### config.mk
export PLATFORM = ihp-sg13g2
export DESIGN_NAME = ni_packetizer
export DESIGN_NICKNAME = d
export VERILOG_FILES = /design/src/rtl/ni_packetizer.sv
export SDC_FILE = /design/constraint.sdc
export NUM_CORES = 1
export LEC_CHECK = 0
export BUFFER_PORTS_ARGS = -buffer_cell sg13g2_buf_1
export CORE_AREA = 18 18 102 105
export CTS_BUF_LIST = sg13g2_buf_16
export CTS_CLUSTER_DIAMETER = 80
export DETAILED_ROUTE_END_ITERATION = 7
export DIE_AREA = 0 0 120 123
export PLACE_DENSITY = 0.68
export SYNTH_ARGS = -nofsm -noshare
export SYNTH_HDL_FRONTEND = slang
export SYNTH_SLANG_ARGS = --single-unit
### constraint.sdc
create_clock -name clk -period 1.55 [get_ports clk]
set_input_delay 0.155 -clock clk [delete_from_list [all_inputs] [get_ports clk]]
set_output_delay 0.155 -clock clk [all_outputs]
set_load 0.005 [all_outputs]
### src/rtl/ni_packetizer.sv
// NI transmit stage: serialises one PE packet request into head/body/tail flits for the router.
// Optional build macro NI_PKT_COUNT_EN adds a wrapping count of completed packets on pkt_count.
module ni_packetizer #(
   parameter logic [1:0] NODE_ID = 2'b00
) (
   input  logic        clk,
   input  logic        rst,
   input  logic        pe_valid,
   output logic        pe_ready,
   input  logic [1:0]  pe_dest,
   input  logic [1:0]  pe_len,
   input  logic [23:0] pe_data,
   input  logic        free,
   output logic [7:0]  flit_out,
   output logic        busy
`ifdef NI_PKT_COUNT_EN
   ,output logic [7:0] pkt_count
`endif
);

   localparam int unsigned DATA_W  = 24;
   localparam int unsigned CHUNK_W = 6;
   localparam int unsigned LEN_W   = 2;
   localparam int unsigned DEST_W  = 2;

   typedef enum logic [1:0] {
      IDLE    = 2'b00,
      HEAD    = 2'b01,
      PAYLOAD = 2'b10
   } state_t;

   state_t              state_q, state_d;
   logic [DATA_W-1:0]   data_q, data_d;
   logic [DEST_W-1:0]   dest_q, dest_d;
   logic [LEN_W-1:0]    rem_q, rem_d;
   logic                vc_q, vc_d;

   // State and packet registers
   always_ff @(posedge clk) begin
      if (rst) begin
         state_q <= IDLE;
         data_q  <= '0;
         dest_q  <= '0;
         rem_q   <= '0;
         vc_q    <= 1'b0;
      end else begin
         state_q <= state_d;
         data_q  <= data_d;
         dest_q  <= dest_d;
         rem_q   <= rem_d;
         vc_q    <= vc_d;
      end
   end

   // Next state and flit formatting; flit_out depends only on registered state
   always_comb begin
      state_d  = state_q;
      data_d   = data_q;
      dest_d   = dest_q;
      rem_d    = rem_q;
      vc_d     = vc_q;
      flit_out = 8'h00;
      busy     = (state_q != IDLE);
      pe_ready = (state_q == IDLE) && !rst;

      unique case (state_q)
         IDLE: begin
            if (pe_valid) begin
               data_d  = pe_data;
               dest_d  = pe_dest;
               rem_d   = pe_len;
               state_d = HEAD;
            end
         end
         HEAD: begin
            flit_out = {2'b01, dest_q, NODE_ID, 1'b0, vc_q};
            if (free) begin
               state_d = PAYLOAD;
            end
         end
         PAYLOAD: begin
            flit_out = {(rem_q == '0) ? 2'b11 : 2'b10, data_q[CHUNK_W-1:0]};
            if (free) begin
               if (rem_q == '0) begin
                  state_d = IDLE;
                  vc_d    = ~vc_q;
               end else begin
                  data_d = data_q >> CHUNK_W;
                  rem_d  = LEN_W'(rem_q - 2'd1);
               end
            end
         end
         default: begin
            state_d = IDLE;
         end
      endcase
   end

`ifdef NI_PKT_COUNT_EN
   logic tail_acc;
   assign tail_acc = (state_q == PAYLOAD) && free && (rem_q == '0);

   // Completed-packet counter, wraps naturally at 8 bits
   always_ff @(posedge clk) begin
      if (rst) begin
         pkt_count <= 8'd0;
      end else if (tail_acc) begin
         pkt_count <= 8'(pkt_count + 8'd1);
      end
   end
`endif

endmodule

# Word-level counts from Yosys, hierarchy flattened
# Index checks and enable logic that the tools add are counted.
[totals]
ff_bits = 31
latchBits = 0
mem_bits_ro = 0
out_inout_bits = 10
ram_bits = 0
wordCells = 39
n_memories = 0
in_bits = 32
[classes]
bitwise_logic = 1
n_mux = 15
shifts = 0
n_addsub = 1
n_lt_le_gt_ge = 0
multipliers = 0
n_eq_ne = 7
reduce_logical = 10
div = 0
[op_table]
columns = ["op", "n"]
rows = [
  ["24-bit two-way mux", 3],
  ["24-bit one-hot mux with 2 select lines", 1],
  ["8-bit one-hot mux with 2 select lines", 1],
  ["2-bit two-way mux", 7],
  ["2-bit inequality test (second input constant)", 5],
  ["4-bit AND reduction", 2],
  ["2-bit one-hot mux with 3 select lines", 1],
  ["2-bit logical NOT", 2],
  ["2-bit one-hot mux with 2 select lines", 1],
  ["2-bit nonzero test", 2],
  ["3-bit AND reduction", 1],
  ["2-bit by 1-bit == test with 1-bit output (second input constant)", 1],
  ["2-bit == test (second input constant)", 1],
  ["2-bit AND reduction", 1],
  ["2-bit by 1-bit subtractor with 2-bit output (second input constant)", 1],
  ["1-bit logical AND", 1],
  ["1-bit logical NOT", 1],
  ["1-bit two-way mux", 1],
  ["1-bit NOT", 1],
]

# Depth between registers and ports, before layout
# Gate-level depths: netlist of run 1.
[logic_depth]
word_depth = 4
ltp_mapped = 7
ltp_nobuf = 4

# Worst setup path after synthesis of run 1
# No wires, ideal clock.
[synth_timing]
path_type = "reg2reg"
start = "register rem_q[0]"
end = "register data_q[10]"
arrival_time_ns = 0.825
period_less_slack_ns = 0.964
required_time_ns = 1.411
setup_slack_ns = 0.586
n_path_buf = 2
setup_ns = 0.139
stages_incl_launch_ff = 7
cell_sequence = "dfrbpq_1 -> or2_1 -> a21o_2 -> buf_8 -> nand2_2 -> buf_4 -> a221oi_1"
[synth_between]
elab_chain_len = 3
[synth_rtl]
columns = ["element", "line_no", "rtl"]
rows = [
  ["start, declared", "35", "logic [LEN_W-1:0] rem_q, rem_d;"],
  ["start signal, assigned", "50", "rem_q <= rem_d;"],
  ["2-bit logical NOT", "84", "if (rem_q == '0) begin"],
  ["2-bit inequality test (no line)", "--", ""],
  ["4-bit AND reduction (no line)", "--", ""],
  ["end signal, assigned", "48", "data_q <= data_d;"],
  ["end, declared", "33", "logic [DATA_W-1:0] data_q, data_d;"],
]
# Every way passes these cells.
# A chain may end at the register's enable or synchronous reset.

# Final worst setup path of run 1
[layout_timing]
start = "register state_q[1]"
end = "output port flit_out[4]"
[layout_between]
elab_chain_len = 2
elab_cells_between_ends = 3
classes_between = "eq/ne: 2; mux: 1"
[layout_rtl]
columns = ["element", "line_no", "rtl"]
rows = [
  ["start, declared", "32", "state_t state_q, state_d;"],
  ["start signal, assigned", "47", "state_q <= state_d;"],
  ["2-bit == test / 2-bit by 1-bit == test with 1-bit output (equally long branches)", "66", "unique case (state_q)"],
  ["8-bit one-hot mux with 2 select lines (*)", "66", ""],
  ["end, declared", "14", "output logic [7:0] flit_out,"],
]
# Mark *: on every way between the ends. The rest lies on a longest branch, timed or not.

==> metrics.txt, run 1 <==
# TYPE chip_impl_metric gauge
chip_impl_info{name="startpoint_type",value="register"} 1
chip_impl_metric{name="power.combinational.fraction",unit=""} 0.084
chip_impl_info{name="clock_tree_from_tritoncts",value="built"} 1
chip_impl_metric{name="yosysWarningCount",unit=""} 1
chip_impl_metric{name="vias_in_the_first_global_route",unit=""} 1696
chip_impl_info{name="root_buffer",value="buf_16"} 1
chip_impl_info{name="critical_path.most_common_cell",value="buf_1"} 1
chip_impl_metric{name="wl_metal4",unit="um"} 56
chip_impl_metric{name="chipWidth",unit="um"} 120
chip_impl_metric{name="place_ws",unit="ps"} 307
chip_impl_info{name="run_status",value="complete, no violations"} 1
chip_impl_metric{name="drtPass1Iterations",unit=""} 4
chip_impl_metric{name="grt_start_max_net_pins",unit=""} 9
chip_impl_metric{name="remaining_drc_errors",unit=""} 0
chip_impl_metric{name="switching_power",unit="uW"} 435
chip_impl_metric{name="grt_antenna_before_repair",unit=""} 0
chip_impl_metric{name="areaGrowthSynthToFinish",unit="%"} 29.7
chip_impl_metric{name="cts-buffers-inserted",unit=""} 9
chip_impl_metric{name="clock-sinks",unit=""} 31
chip_impl_metric{name="area.sequential",unit="um2"} 1520
chip_impl_metric{name="synthesis.area_per_instance",unit="um2"} 15.3
chip_impl_info{name="worst_setup_path_end_kind",value="output pin"} 1
chip_impl_metric{name="postSynthCellCount",unit=""} 202
chip_impl_metric{name="yosys_register_bits",unit=""} 31
chip_impl_info{name="cp_cell_sequence",value="nor2b_1, buf_1, a22oi_1, inv_1, buf_1"} 1
chip_impl_metric{name="clk-insertion-delay-late",unit="ps"} 160
chip_impl_info{name="hold_class",value="input pin to register"} 1
chip_impl_metric{name="p_leak",unit="nW"} 199
chip_impl_info{name="synth_most_common_cell",value="nor2_1"} 1
chip_impl_metric{name="multi_input_comb_area",unit="um2"} 1280
chip_impl_metric{name="setup_viol",unit=""} 0
chip_impl_metric{name="insertedDiodeCount",unit=""} 0
chip_impl_metric{name="post_layout_instance_area",unit="um2"} 4010
chip_impl_metric{name="post_cts.resized_instances",unit=""} 0
chip_impl_metric{name="synth.cell_area",unit="um2"} 3090
chip_impl_metric{name="viasPerCell",unit=""} 5.24
chip_impl_metric{name="metal3WireLength",unit="mm"} 2.66
chip_impl_metric{name="peakVddDrop",unit="mV"} 5.30
chip_impl_metric{name="finalCritPeriodShare",unit=""} 0.806
chip_impl_metric{name="totalWireLength",unit="mm"} 6.00
chip_impl_metric{name="worst_slew_pin_slew",unit="ps"} 362
chip_impl_metric{name="grt_usage",unit=""} 0.0613
chip_impl_metric{name="maxClockFrequency",unit="GHz"} 0.801
chip_impl_info{name="critical_path.top_delay_family",value="buffers and inverters"} 1
chip_impl_metric{name="synth_top_area_frac",unit=""} 0.491
chip_impl_metric{name="max_cap_violations",unit=""} 0
chip_impl_metric{name="hpwl",unit="mm"} 4.73
chip_impl_metric{name="die_h",unit="um"} 123
chip_impl_info{name="netlist.top_cell.by_area",value="dfrbpq_1"} 1
chip_impl_metric{name="worstPathRequired",unit="ps"} 1390
chip_impl_metric{name="io_buffer_count",unit=""} 41
chip_impl_metric{name="clkTransAtPathRegs",unit="ps"} 20
chip_impl_metric{name="number_of_buffers_inserted_by_hold_repair_at_cts",unit=""} 0
chip_impl_metric{name="antenna_violating_nets_remaining",unit=""} 0
chip_impl_metric{name="finalSetupTns",unit="ps"} 0
chip_impl_metric{name="grt_pass1_wl",unit="mm"} 9.93
chip_impl_metric{name="share_clk_of_total_power",unit=""} 0.447
chip_impl_metric{name="htreeDepth",unit=""} 3
chip_impl_metric{name="fp-row-count",unit=""} 22
chip_impl_metric{name="fillers",unit=""} 415
chip_impl_metric{name="power_density",unit="nW/um2"} 631
chip_impl_metric{name="seq_power_share",unit=""} 0.470
chip_impl_metric{name="drv_fanout",unit=""} 0
chip_impl_metric{name="die_area",unit="um2"} 14800
chip_impl_metric{name="drt-metal2-wl",unit="mm"} 3.28
chip_impl_metric{name="worst_slack",unit="ps"} 301
chip_impl_metric{name="critical_path_buf_inv_count",unit=""} 3
chip_impl_metric{name="floorplan.tapcells",unit=""} 0
chip_impl_metric{name="finalWeightedCongestion",unit=""} 0.513
chip_impl_metric{name="start_util",unit=""} 0.445
chip_impl_metric{name="switching_share",unit=""} 0.172
chip_impl_metric{name="post_route_cells_drive_above_1_share",unit=""} 0.0418
chip_impl_info{name="synth_top_flop_cell",value="dfrbpq_1"} 1
chip_impl_metric{name="totalPowerFinal",unit="mW"} 2.53
chip_impl_metric{name="cts_max_path_buffers",unit=""} 2
chip_impl_metric{name="postPlaceCellArea",unit="um2"} 3600
chip_impl_metric{name="synth_seq_area_share",unit=""} 0.491
chip_impl_metric{name="fin_worst_skew",unit="ps"} 1.83
chip_impl_metric{name="final_nets",unit=""} 320
chip_impl_metric{name="post_synthesis_cell_type_count",unit=""} 25
chip_impl_metric{name="final.hold.worst_slack",unit="ps"} 163
chip_impl_metric{name="placed_cells",unit=""} 277
chip_impl_info{name="crit_path_category",value="register to output pin"} 1
chip_impl_metric{name="routedWlPerCell",unit="um"} 20.9
chip_impl_info{name="rsz0062_at_grt",value="false"} 1
chip_impl_metric{name="power.internal",unit="mW"} 2.10
chip_impl_metric{name="overflow",unit=""} 0
chip_impl_metric{name="timing_hold_violations_final",unit=""} 0
chip_impl_metric{name="dr.first_iter.drc_count",unit=""} 78
chip_impl_info{name="ys_top_cells_by_count",value="nor2_1 (37), dfrbpq_1 (31), inv_1 (24)"} 1
chip_impl_metric{name="worst-path-max-fanout",unit=""} 8
chip_impl_info{name="yosys-top-cells-area",value="dfrbpq_1 (49%), a221oi_1 (8.9%), nor2_1 (8.7%)"} 1
chip_impl_metric{name="finalCoreUtilization",unit=""} 0.578
chip_impl_info{name="critical-path-slowest-cell",value="nor2b_1"} 1
chip_impl_metric{name="vias",unit=""} 1505
chip_impl_metric{name="floorplan.io_pins",unit=""} 42
chip_impl_metric{name="layout_min_cycle_time",unit="ps"} 1250
chip_impl_metric{name="final_cell_count_no_fill",unit=""} 287
chip_impl_metric{name="core_region_area",unit="um2"} 6950
chip_impl_metric{name="slew_viol_final",unit=""} 0
chip_impl_metric{name="critical_path.max_stage_delay",unit="ps"} 260
chip_impl_metric{name="max-slew-margin-rel",unit=""} 0.856
chip_impl_metric{name="post-cts-setup-buffer-count",unit=""} 0
chip_impl_metric{name="worstPathArrival",unit="ps"} 1090
## per-layer routing
metal	global-route usage	vias up	part of all wire
Metal1	-	851	-
Metal2	0.155	640	0.55
Metal3	0.0964	14	0.44
Metal4	0	0	0.0093
Metal5	0	-	0
## cells by family after synthesis
| group | Yosys count | synth area share |
|---|---|---|
| compound gates | 58 | 0.209 |
| xor+xnor | 1 | 0.00469 |
| buf+inv | 40 | 0.0927 |
| flops | 31 | 0.491 |
| mux | 6 | 0.0352 |
| other cells | 1 | 0.00235 |
| simple gates | 65 | 0.165 |
## placed cells by master, fill, tap and decap left out
cell type   n
nand2_2     1
tiehi      31
mux2_1      6
a21o_1      1
nand3b_1    2
nor3_1      1
or2_1       1
nand3_1     1
a21oi_1    22
nor2b_2     1
and2_1      5
dfrbpq_1   31
nor2b_1     1
a21o_2      1
a221oi_1   19
xor2_1      1
o21ai_1    10
nor2_1     37
a22oi_1     5
buf_1      61
nand2_1    14
inv_1      25
nand2b_1    1
buf_16      9
## flip-flops by register name, indices dropped and copies added, names as in the netlist
name	flops
data_q	24
rem_q	2
dest_q	2
vc_q	1
state_q	2
## layout make-up
class / count / area share
inverters: 24 / 0.0326
clock buffers: 9 / 0.102
clock inverters: 1 / 0.00136
repair buffers: 61 / 0.110
tie cells: 31 / 0.0561
multi-input cells: 130 / 0.319
flip-flops and latches: 31 / 0.379
## path summary, 6_finish.rpt
kind | from | depth (start not counted) | slack (ps) | end
max reg2reg | state_q[1] | 7 | 370 | data_q[10]
max | state_q[1] | 5 | 300 | flit_out[4]
min reg2reg | dest_q[0] | 2 | 300 | dest_q[0]
min | pe_data[21] | 3 | 160 | data_q[21]
## worst register-to-register path: stages (launching register included)
cell and delay (ps):
dfrbpq_1 250, buf_1 200, buf_1 150, buf_1 140, nor2_1 60, a21oi_1 70, nor2_1 40, a221oi_1 130
## power by group through the flow
| stage | Combinational, mW | Clock [mW] | Sequential, mW |
|---|---|---|---|
| 6_report | 0.212 | 1.13 | 1.19 |
| 5_1_grt | 0.248 | 1.18 | 1.19 |
| 4_1_cts | 0.214 | 1.15 | 1.19 |
| 3_5_place_dp | 0.212 | 0 | 1.20 |
| 3_3_place_gp | 0.211 | 0 | 1.19 |
| 2_1_floorplan | 0.154 | 0 | 1.19 |
Power figures use the tool's default switching activity.
==> run 2, diff against run 1 <==
==> config.mk (replaced) <==
export PLATFORM = ihp-sg13g2
export DESIGN_NAME = ni_packetizer
export DESIGN_NICKNAME = d
export VERILOG_FILES = /design/src/rtl/ni_packetizer.sv
export SDC_FILE = /design/constraint.sdc
export NUM_CORES = 1
export LEC_CHECK = 0
export ABC_AREA = 1
export BUFFER_PORTS_ARGS = -buffer_cell sg13g2_buf_1
export CORE_AREA = 18 18 105 108
export CTS_BUF_LIST = sg13g2_buf_16
export CTS_CLUSTER_DIAMETER = 80
export DETAILED_ROUTE_END_ITERATION = 7
export DIE_AREA = 0 0 123 126
export PLACE_DENSITY = 0.7
export SYNTH_ARGS = -nofsm -noshare
export SYNTH_HDL_FRONTEND = slang
export SYNTH_SLANG_ARGS = --single-unit
==> constraint.sdc (replaced) <==
create_clock -name clk -period 1.1 [get_ports clk]
set_input_delay 0.11 -clock clk [delete_from_list [all_inputs] [get_ports clk]]
set_output_delay 0.11 -clock clk [all_outputs]
set_load 0.005 [all_outputs]
==> run 2 against run 1 <==
Net effect:
- wire length shrank 1.1%
- critical path type unchanged
- die area grew 5.0%
- critical endpoint is now flit_out[1]
- combinational power grew to 4.5 times the previous value
- via count grew 10%
- hold slack lost 45 ps
- non-clock buffer count grew 5
==> metrics.txt, run 2 <==
# TYPE chip_impl_metric gauge
chip_impl_metric{name="worstPathRequired",unit="ps"} 990
chip_impl_metric{name="floorplan.io_pins",unit=""} 42
chip_impl_metric{name="die_h",unit="um"} 126
chip_impl_info{name="synth_most_common_cell",value="nand2_1"} 1
chip_impl_info{name="layout.cells.most_common",value="nand2_1"} 1
chip_impl_metric{name="worst_slack",unit="ps"} 84.2
chip_impl_metric{name="slew_viol_final",unit=""} 0
chip_impl_info{name="root_buffer",value="buf_16"} 1
chip_impl_metric{name="fraction_of_metal4_tracks_used_by_global_routing",unit=""} 0
chip_impl_metric{name="worstPathArrival",unit="ps"} 910
chip_impl_metric{name="die_area",unit="um2"} 15500
chip_impl_metric{name="clk-insertion-delay-late",unit="ps"} 160
chip_impl_metric{name="fillers",unit=""} 475
chip_impl_metric{name="insertedDiodeCount",unit=""} 0
chip_impl_info{name="worst_setup_path_end_kind",value="output pin"} 1
chip_impl_metric{name="hold_depth",unit=""} 2
chip_impl_metric{name="place_ws",unit="ps"} 78.7
chip_impl_metric{name="cts_max_path_buffers",unit=""} 2
chip_impl_metric{name="io_buffer_count",unit=""} 41
chip_impl_metric{name="yosysWarningCount",unit=""} 1
chip_impl_metric{name="worst-path-max-fanout",unit=""} 8
chip_impl_metric{name="clock-sinks",unit=""} 31
chip_impl_metric{name="grt_antenna_before_repair",unit=""} 0
chip_impl_metric{name="final_nets",unit=""} 386
chip_impl_metric{name="areaGrowthSynthToFinish",unit="%"} 31.2
chip_impl_info{name="crit_path_category",value="register to output pin"} 1
chip_impl_metric{name="synth_top_area_frac",unit=""} 0.458
chip_impl_metric{name="maxClockFrequency",unit="GHz"} 0.984
chip_impl_info{name="r2r-end",value="data_q[2]"} 1
chip_impl_metric{name="area.sequential",unit="um2"} 1520
chip_impl_info{name="endpoint_worst_hold",value="rem_q[1]"} 1
chip_impl_metric{name="number_of_buffers_inserted_by_hold_repair_at_cts",unit=""} 0
chip_impl_info{name="synth_top_flop_cell",value="dfrbpq_1"} 1
chip_impl_metric{name="dr.first_iter.drc_count",unit=""} 49
chip_impl_metric{name="post-cts-setup-buffer-count",unit=""} 0
chip_impl_info{name="hold_class",value="input pin to register"} 1
chip_impl_info{name="most-common-layout-cells",value="nand2_1 (58), buf_1 (57), nor2_1 (55)"} 1
chip_impl_metric{name="finalCritPeriodShare",unit=""} 0.923
chip_impl_info{name="clock_tree_from_tritoncts",value="built"} 1
chip_impl_metric{name="remaining_drc_errors",unit=""} 0
chip_impl_metric{name="yosys_register_bits",unit=""} 31
chip_impl_info{name="register_containing_the_most_flip_flops_in_the_final_layout",value="data_q"} 1
chip_impl_metric{name="power_density",unit="nW/um2"} 1040
chip_impl_metric{name="core_region_area",unit="um2"} 7510
chip_impl_metric{name="fin_worst_skew",unit="ps"} 2.01
chip_impl_metric{name="worst_slew_pin_slew",unit="ps"} 160
chip_impl_metric{name="gr-usage-metal2",unit=""} 0.150
chip_impl_metric{name="post_route_cells_drive_above_1_share",unit=""} 0.0708
chip_impl_metric{name="clkTransAtPathRegs",unit="ps"} 20
chip_impl_metric{name="setup_viol",unit=""} 0
chip_impl_metric{name="drt-metal2-wl",unit="mm"} 3.28
chip_impl_metric{name="drv_fanout",unit=""} 0
chip_impl_metric{name="post_synthesis_cell_type_count",unit=""} 20
chip_impl_metric{name="layout_min_cycle_time",unit="ps"} 1020
chip_impl_metric{name="p_leak",unit="nW"} 212
chip_impl_metric{name="peakVddDrop",unit="mV"} 8.40
chip_impl_info{name="ys_top_cells_by_count",value="nand2_1 (58), nor2_1 (56), dfrbpq_1 (31)"} 1
chip_impl_metric{name="viasPerCell",unit=""} 4.71
chip_impl_metric{name="cts-buffers-inserted",unit=""} 9
chip_impl_info{name="hp-start",value="rst"} 1
chip_impl_metric{name="drtPass1Iterations",unit=""} 4
chip_impl_info{name="grt_busiest_layer",value="Metal2"} 1
chip_impl_metric{name="htreeDepth",unit=""} 3
chip_impl_info{name="netlist.top_cell.by_area",value="dfrbpq_1"} 1
chip_impl_metric{name="vias_in_the_first_global_route",unit=""} 1730
chip_impl_metric{name="worst_r2r_path_depth",unit=""} 8
chip_impl_metric{name="max_ffs_per_register",unit=""} 24
chip_impl_metric{name="floorplan.tapcells",unit=""} 0
chip_impl_metric{name="postPlaceCellArea",unit="um2"} 3920
chip_impl_metric{name="antenna_violating_nets_remaining",unit=""} 0
chip_impl_metric{name="grt_start_max_net_pins",unit=""} 9
chip_impl_info{name="yosys-top-cells-area",value="dfrbpq_1 (46%), nand2_1 (13%), nor2_1 (12%)"} 1
chip_impl_metric{name="vias",unit=""} 1663
chip_impl_metric{name="postSynthCellCount",unit=""} 260
chip_impl_metric{name="fp-row-count",unit=""} 23
chip_impl_info{name="run_status",value="complete, no violations"} 1
chip_impl_metric{name="globalRoutemetal3Util",unit=""} 0.0920
chip_impl_metric{name="start_util",unit=""} 0.441
chip_impl_metric{name="synthesis.area_per_instance",unit="um2"} 12.7
chip_impl_info{name="worst_r2r_startpoint",value="state_q[0]"} 1
chip_impl_metric{name="synth_seq_area_share",unit=""} 0.458
chip_impl_metric{name="multi_input_comb_area",unit="um2"} 1500
chip_impl_metric{name="timing_hold_violations_final",unit=""} 0
chip_impl_metric{name="metal3WireLength",unit="mm"} 2.60
chip_impl_metric{name="routedWlPerCell",unit="um"} 16.8
chip_impl_metric{name="finalWeightedCongestion",unit=""} 0.489
chip_impl_metric{name="wl_metal4",unit="um"} 52
chip_impl_metric{name="grt_usage",unit=""} 0.0585
chip_impl_info{name="startpoint_type",value="register"} 1
chip_impl_metric{name="chipWidth",unit="um"} 123
chip_impl_metric{name="synth.cell_area",unit="um2"} 3310
chip_impl_metric{name="max-slew-margin-rel",unit=""} 0.936
chip_impl_metric{name="grt_pass1_wl",unit="mm"} 9.85
chip_impl_metric{name="post_layout_instance_area",unit="um2"} 4350
chip_impl_metric{name="totalWireLength",unit="mm"} 5.93
chip_impl_metric{name="rrSetupSlack",unit="ps"} 110
chip_impl_metric{name="overflow",unit=""} 0
chip_impl_metric{name="max_cap_violations",unit=""} 0
chip_impl_metric{name="hpwl",unit="mm"} 4.82
-- run 2: cell type report --
| type | instances | area share |
|---|---|---|
| clock buffer | 9 | 0.0939 |
| timing repair buffer | 66 | 0.121 |
| tie | 31 | 0.0518 |
| multi-input combinational | 186 | 0.346 |
| clock inverter | 1 | 0.00125 |
| sequential | 31 | 0.350 |
| inverter | 29 | 0.0367 |
-- run 2: power breakdown --
part	total [mW]	switching (mW)	internal, mW
combinational	0.964	0.541	0.424
clock	1.59	0.405	1.19
sequential	1.95	0.0624	1.89
-- run 2: kinds of logic (layout without fill, tap and decap cells) --
kind of cell / Yosys count / after routing / synth area share
simple gates: 153 / 153 / 0.359
buf+inv: 42 / 105 / 0.0871
compound gates: 33 / 33 / 0.0931
flops: 31 / 31 / 0.458
other cells: 1 / 31 / 0.00219
-- run 2: how the worst max path moves through the flow --
stage	startpoint	endpoint	slack, ps	cells after the start
floorplan	state_q[1]	data_q[10]	90	9
global placement	state_q[0]	data_q[11]	110	8
detailed placement	state_q[0]	data_q[2]	80	8
CTS	state_q[1]	flit_out[1]	4	5
global route	state_q[0]	flit_out[1]	-4	6
finish	state_q[0]	flit_out[1]	80	6
-- run 2: critical path, cell delays in order, from the launching register on --
cell and delay, ps:
dfrbpq_1 200, inv_2 60, nand2_2 60, buf_2 110, buf_1 140, nor2_1 80
buf_1 90
-- run 2: repair_timing --
item                                    in CTS  in global routing
endpoints found under the setup margin       2                 13
gates resized for setup                      1                  6
cloned                                       0                  0
-- run 2: layer usage --
metal / part of all wire / vias to the layer above
Metal1: - / 976
Metal2: 0.55 / 679
Metal3: 0.44 / 8
Metal4: 0.0088 / 0
Metal5: 0 / -
-- run 2: stage by stage --
| stage | utilization | hold WS, ps | setup TNS, ps | std cells | power, mW |
|---|---|---|---|---|---|
| CTS | 0.577 | 104 | 0 | 353 | 4.54 |
| detailed placement | 0.521 | 281 | 0 | 343 | 2.92 |
| global route | 0.579 | 107 | -6.73 | 353 | 4.75 |
| floorplan | - | 163 | 0 | 290 | 2.64 |
| finish | 0.579 | 118 | 0 | 353 | 4.51 |
| global placement | 0.521 | 279 | 0 | 343 | 2.90 |
==> run 3, diff against run 2 <==
--- a/config.mk
+++ b/config.mk
@@ -7,11 +7,11 @@
 export LEC_CHECK = 0
 export ABC_AREA = 1
 export BUFFER_PORTS_ARGS = -buffer_cell sg13g2_buf_1
-export CORE_AREA = 18 18 105 108
+export CORE_AREA = 18 18 84 136
 export CTS_BUF_LIST = sg13g2_buf_16
 export CTS_CLUSTER_DIAMETER = 80
 export DETAILED_ROUTE_END_ITERATION = 7
-export DIE_AREA = 0 0 123 126
+export DIE_AREA = 0 0 102 154
 export PLACE_DENSITY = 0.7
 export SYNTH_ARGS = -nofsm -noshare
 export SYNTH_HDL_FRONTEND = slang
==> run 3 against run 2 <==
Net effect:
- clock power about the same
- clock-buffer cell count unchanged
- clock skew down 0.81 ps
- critical path type unchanged
==> metrics.txt, run 3 (synthesized netlist as in run 2, its figures left out) <==
# TYPE chip_impl_metric gauge
chip_impl_info{name="root_buffer",value="buf_16"} 1
chip_impl_info{name="rsz0062_at_grt",value="false"} 1
chip_impl_metric{name="max_ffs_per_register",unit=""} 24
chip_impl_metric{name="worst_slew_pin_slew",unit="ps"} 232
chip_impl_metric{name="max_cap_violations",unit=""} 0
chip_impl_metric{name="totalWireLength",unit="mm"} 5.84
chip_impl_metric{name="grt_pass1_wl",unit="mm"} 9.80
chip_impl_metric{name="fin_worst_skew",unit="ps"} 1.20
chip_impl_metric{name="drtPass1Iterations",unit=""} 4
chip_impl_info{name="run_status",value="complete, no violations"} 1
chip_impl_metric{name="vias",unit=""} 1667
chip_impl_metric{name="antenna_violating_nets_remaining",unit=""} 0
chip_impl_metric{name="finalCritPeriodShare",unit=""} 0.926
chip_impl_metric{name="vias_in_the_first_global_route",unit=""} 1699
chip_impl_info{name="register_containing_the_most_flip_flops_in_the_final_layout",value="data_q"} 1
chip_impl_metric{name="final.hold.worst_slack",unit="ps"} 112
chip_impl_metric{name="floorplan.io_pins",unit=""} 42
chip_impl_info{name="clock_tree_from_tritoncts",value="built"} 1
chip_impl_metric{name="io_buffer_count",unit=""} 41
chip_impl_metric{name="power_density",unit="nW/um2"} 1040
chip_impl_info{name="most-common-layout-cells",value="nand2_1 (58), nor2_1 (56), buf_1 (53)"} 1
chip_impl_info{name="hold_class",value="input pin to register"} 1
chip_impl_metric{name="remaining_drc_errors",unit=""} 0
chip_impl_metric{name="clock-sinks",unit=""} 31
chip_impl_metric{name="maxClockFrequency",unit="GHz"} 0.981
chip_impl_metric{name="grt_antenna_before_repair",unit=""} 0
chip_impl_metric{name="worstPathArrival",unit="ps"} 910
chip_impl_metric{name="overflow",unit=""} 0
chip_impl_metric{name="clkTransAtPathRegs",unit="ps"} 20
chip_impl_metric{name="peakVddDrop",unit="mV"} 11.2
chip_impl_metric{name="viasPerCell",unit=""} 4.74
chip_impl_metric{name="cts-buffers-inserted",unit=""} 9
chip_impl_metric{name="core_region_area",unit="um2"} 7460
chip_impl_metric{name="die_area",unit="um2"} 15700
chip_impl_metric{name="start_util",unit=""} 0.444
chip_impl_metric{name="layout_min_cycle_time",unit="ps"} 1020
chip_impl_metric{name="cts_max_path_buffers",unit=""} 2
chip_impl_metric{name="insertedDiodeCount",unit=""} 0
chip_impl_metric{name="final_nets",unit=""} 385
chip_impl_metric{name="chipWidth",unit="um"} 102
chip_impl_metric{name="slew_viol_final",unit=""} 0
chip_impl_metric{name="grt_start_max_net_pins",unit=""} 9
chip_impl_metric{name="p_leak",unit="nW"} 210
chip_impl_metric{name="die_h",unit="um"} 154
chip_impl_metric{name="finalSetupTns",unit="ps"} 0
chip_impl_metric{name="timing_hold_violations_final",unit=""} 0
chip_impl_info{name="startpoint_type",value="register"} 1
chip_impl_info{name="layout.cells.most_common",value="nand2_1"} 1
chip_impl_metric{name="hpwl",unit="mm"} 4.70
chip_impl_metric{name="routedWlPerCell",unit="um"} 16.6
chip_impl_metric{name="clk-insertion-delay-late",unit="ps"} 160
chip_impl_metric{name="grt_usage",unit=""} 0.0580
chip_impl_info{name="worst_setup_path_end_kind",value="output pin"} 1
chip_impl_metric{name="htreeDepth",unit=""} 3
chip_impl_metric{name="floorplan.tapcells",unit=""} 0
chip_impl_metric{name="worst-path-max-fanout",unit=""} 8
chip_impl_metric{name="worstPathRequired",unit="ps"} 990
chip_impl_metric{name="drv_fanout",unit=""} 0
chip_impl_metric{name="areaGrowthSynthToFinish",unit="%"} 31.8
chip_impl_metric{name="finalWeightedCongestion",unit=""} 0.486
chip_impl_metric{name="fp-row-count",unit=""} 30
chip_impl_metric{name="max-slew-margin-rel",unit=""} 0.907
chip_impl_metric{name="dr.first_iter.drc_count",unit=""} 69
chip_impl_metric{name="setup_viol",unit=""} 0
chip_impl_info{name="crit_path_category",value="register to output pin"} 1
chip_impl_metric{name="post_route_cells_drive_above_1_share",unit=""} 0.0795
[run 3: path summary, 6_finish.rpt]
| check | startpoint | end | slack, ps | depth (start not counted) |
|---|---|---|---|---|
| worst max register to register | state_q[0] | data_q[14] | 90 | 9 |
| worst max-delay path | state_q[0] | flit_out[1] | 80 | 7 |
| worst min register to register | dest_q[0] | dest_q[0] | 290 | 2 |
| worst min-delay path | rst | state_q[0] | 110 | 2 |
[run 3: power by group]
part	total (mW)	switching [mW]	internal, mW
registers	1.95	0.0612	1.89
logic	0.979	0.542	0.437
clock network	1.61	0.418	1.19
[run 3: cell type report]
class / count / area [um2]
fill: 457 / 3090
sequential: 31 / 1520
multi-input combinational: 186 / 1500
timing repair buffer: 65 / 548
clock buffer: 9 / 408
tie: 31 / 225
inverter: 29 / 161
clock inverter: 1 / 5.44
[run 3: stage by stage]
| step | util | total power [mW] | instance area, um2 | cells | setup slack [ps] |
|---|---|---|---|---|---|
| finish | 0.586 | 4.53 | 4370 | 352 | 81.1 |
| global route | 0.586 | 4.77 | 4370 | 352 | 1.07 |
| CTS | 0.584 | 4.56 | 4360 | 352 | 14.9 |
| detailed placement | 0.529 | 2.93 | 3940 | 342 | 69.9 |
| global placement | 0.529 | 2.92 | 3940 | 342 | 105 |
| floorplan | - | 2.64 | 3530 | 290 | 91.2 |
[run 3: per-layer routing]
layer,routed length (um),GRT usage
Metal5,0,0
Metal2,3470,0.162
Metal3,2260,0.0815
Metal4,113,0
[run 3: worst max-delay path, cell delays in order, from the launching register on]
cell	delay (ps)
dfrbpq_1	200
inv_2	50
nand2_2	50
buf_4	100
buf_8	80
buf_2	100
nor2_1	60
buf_1	80
[run 3: timing repair]
action                                  CTS  global route
hold buffers                              0             0
endpoints found under the setup margin    3             6
gates resized for setup                   1             3
setup buffers                             0             0
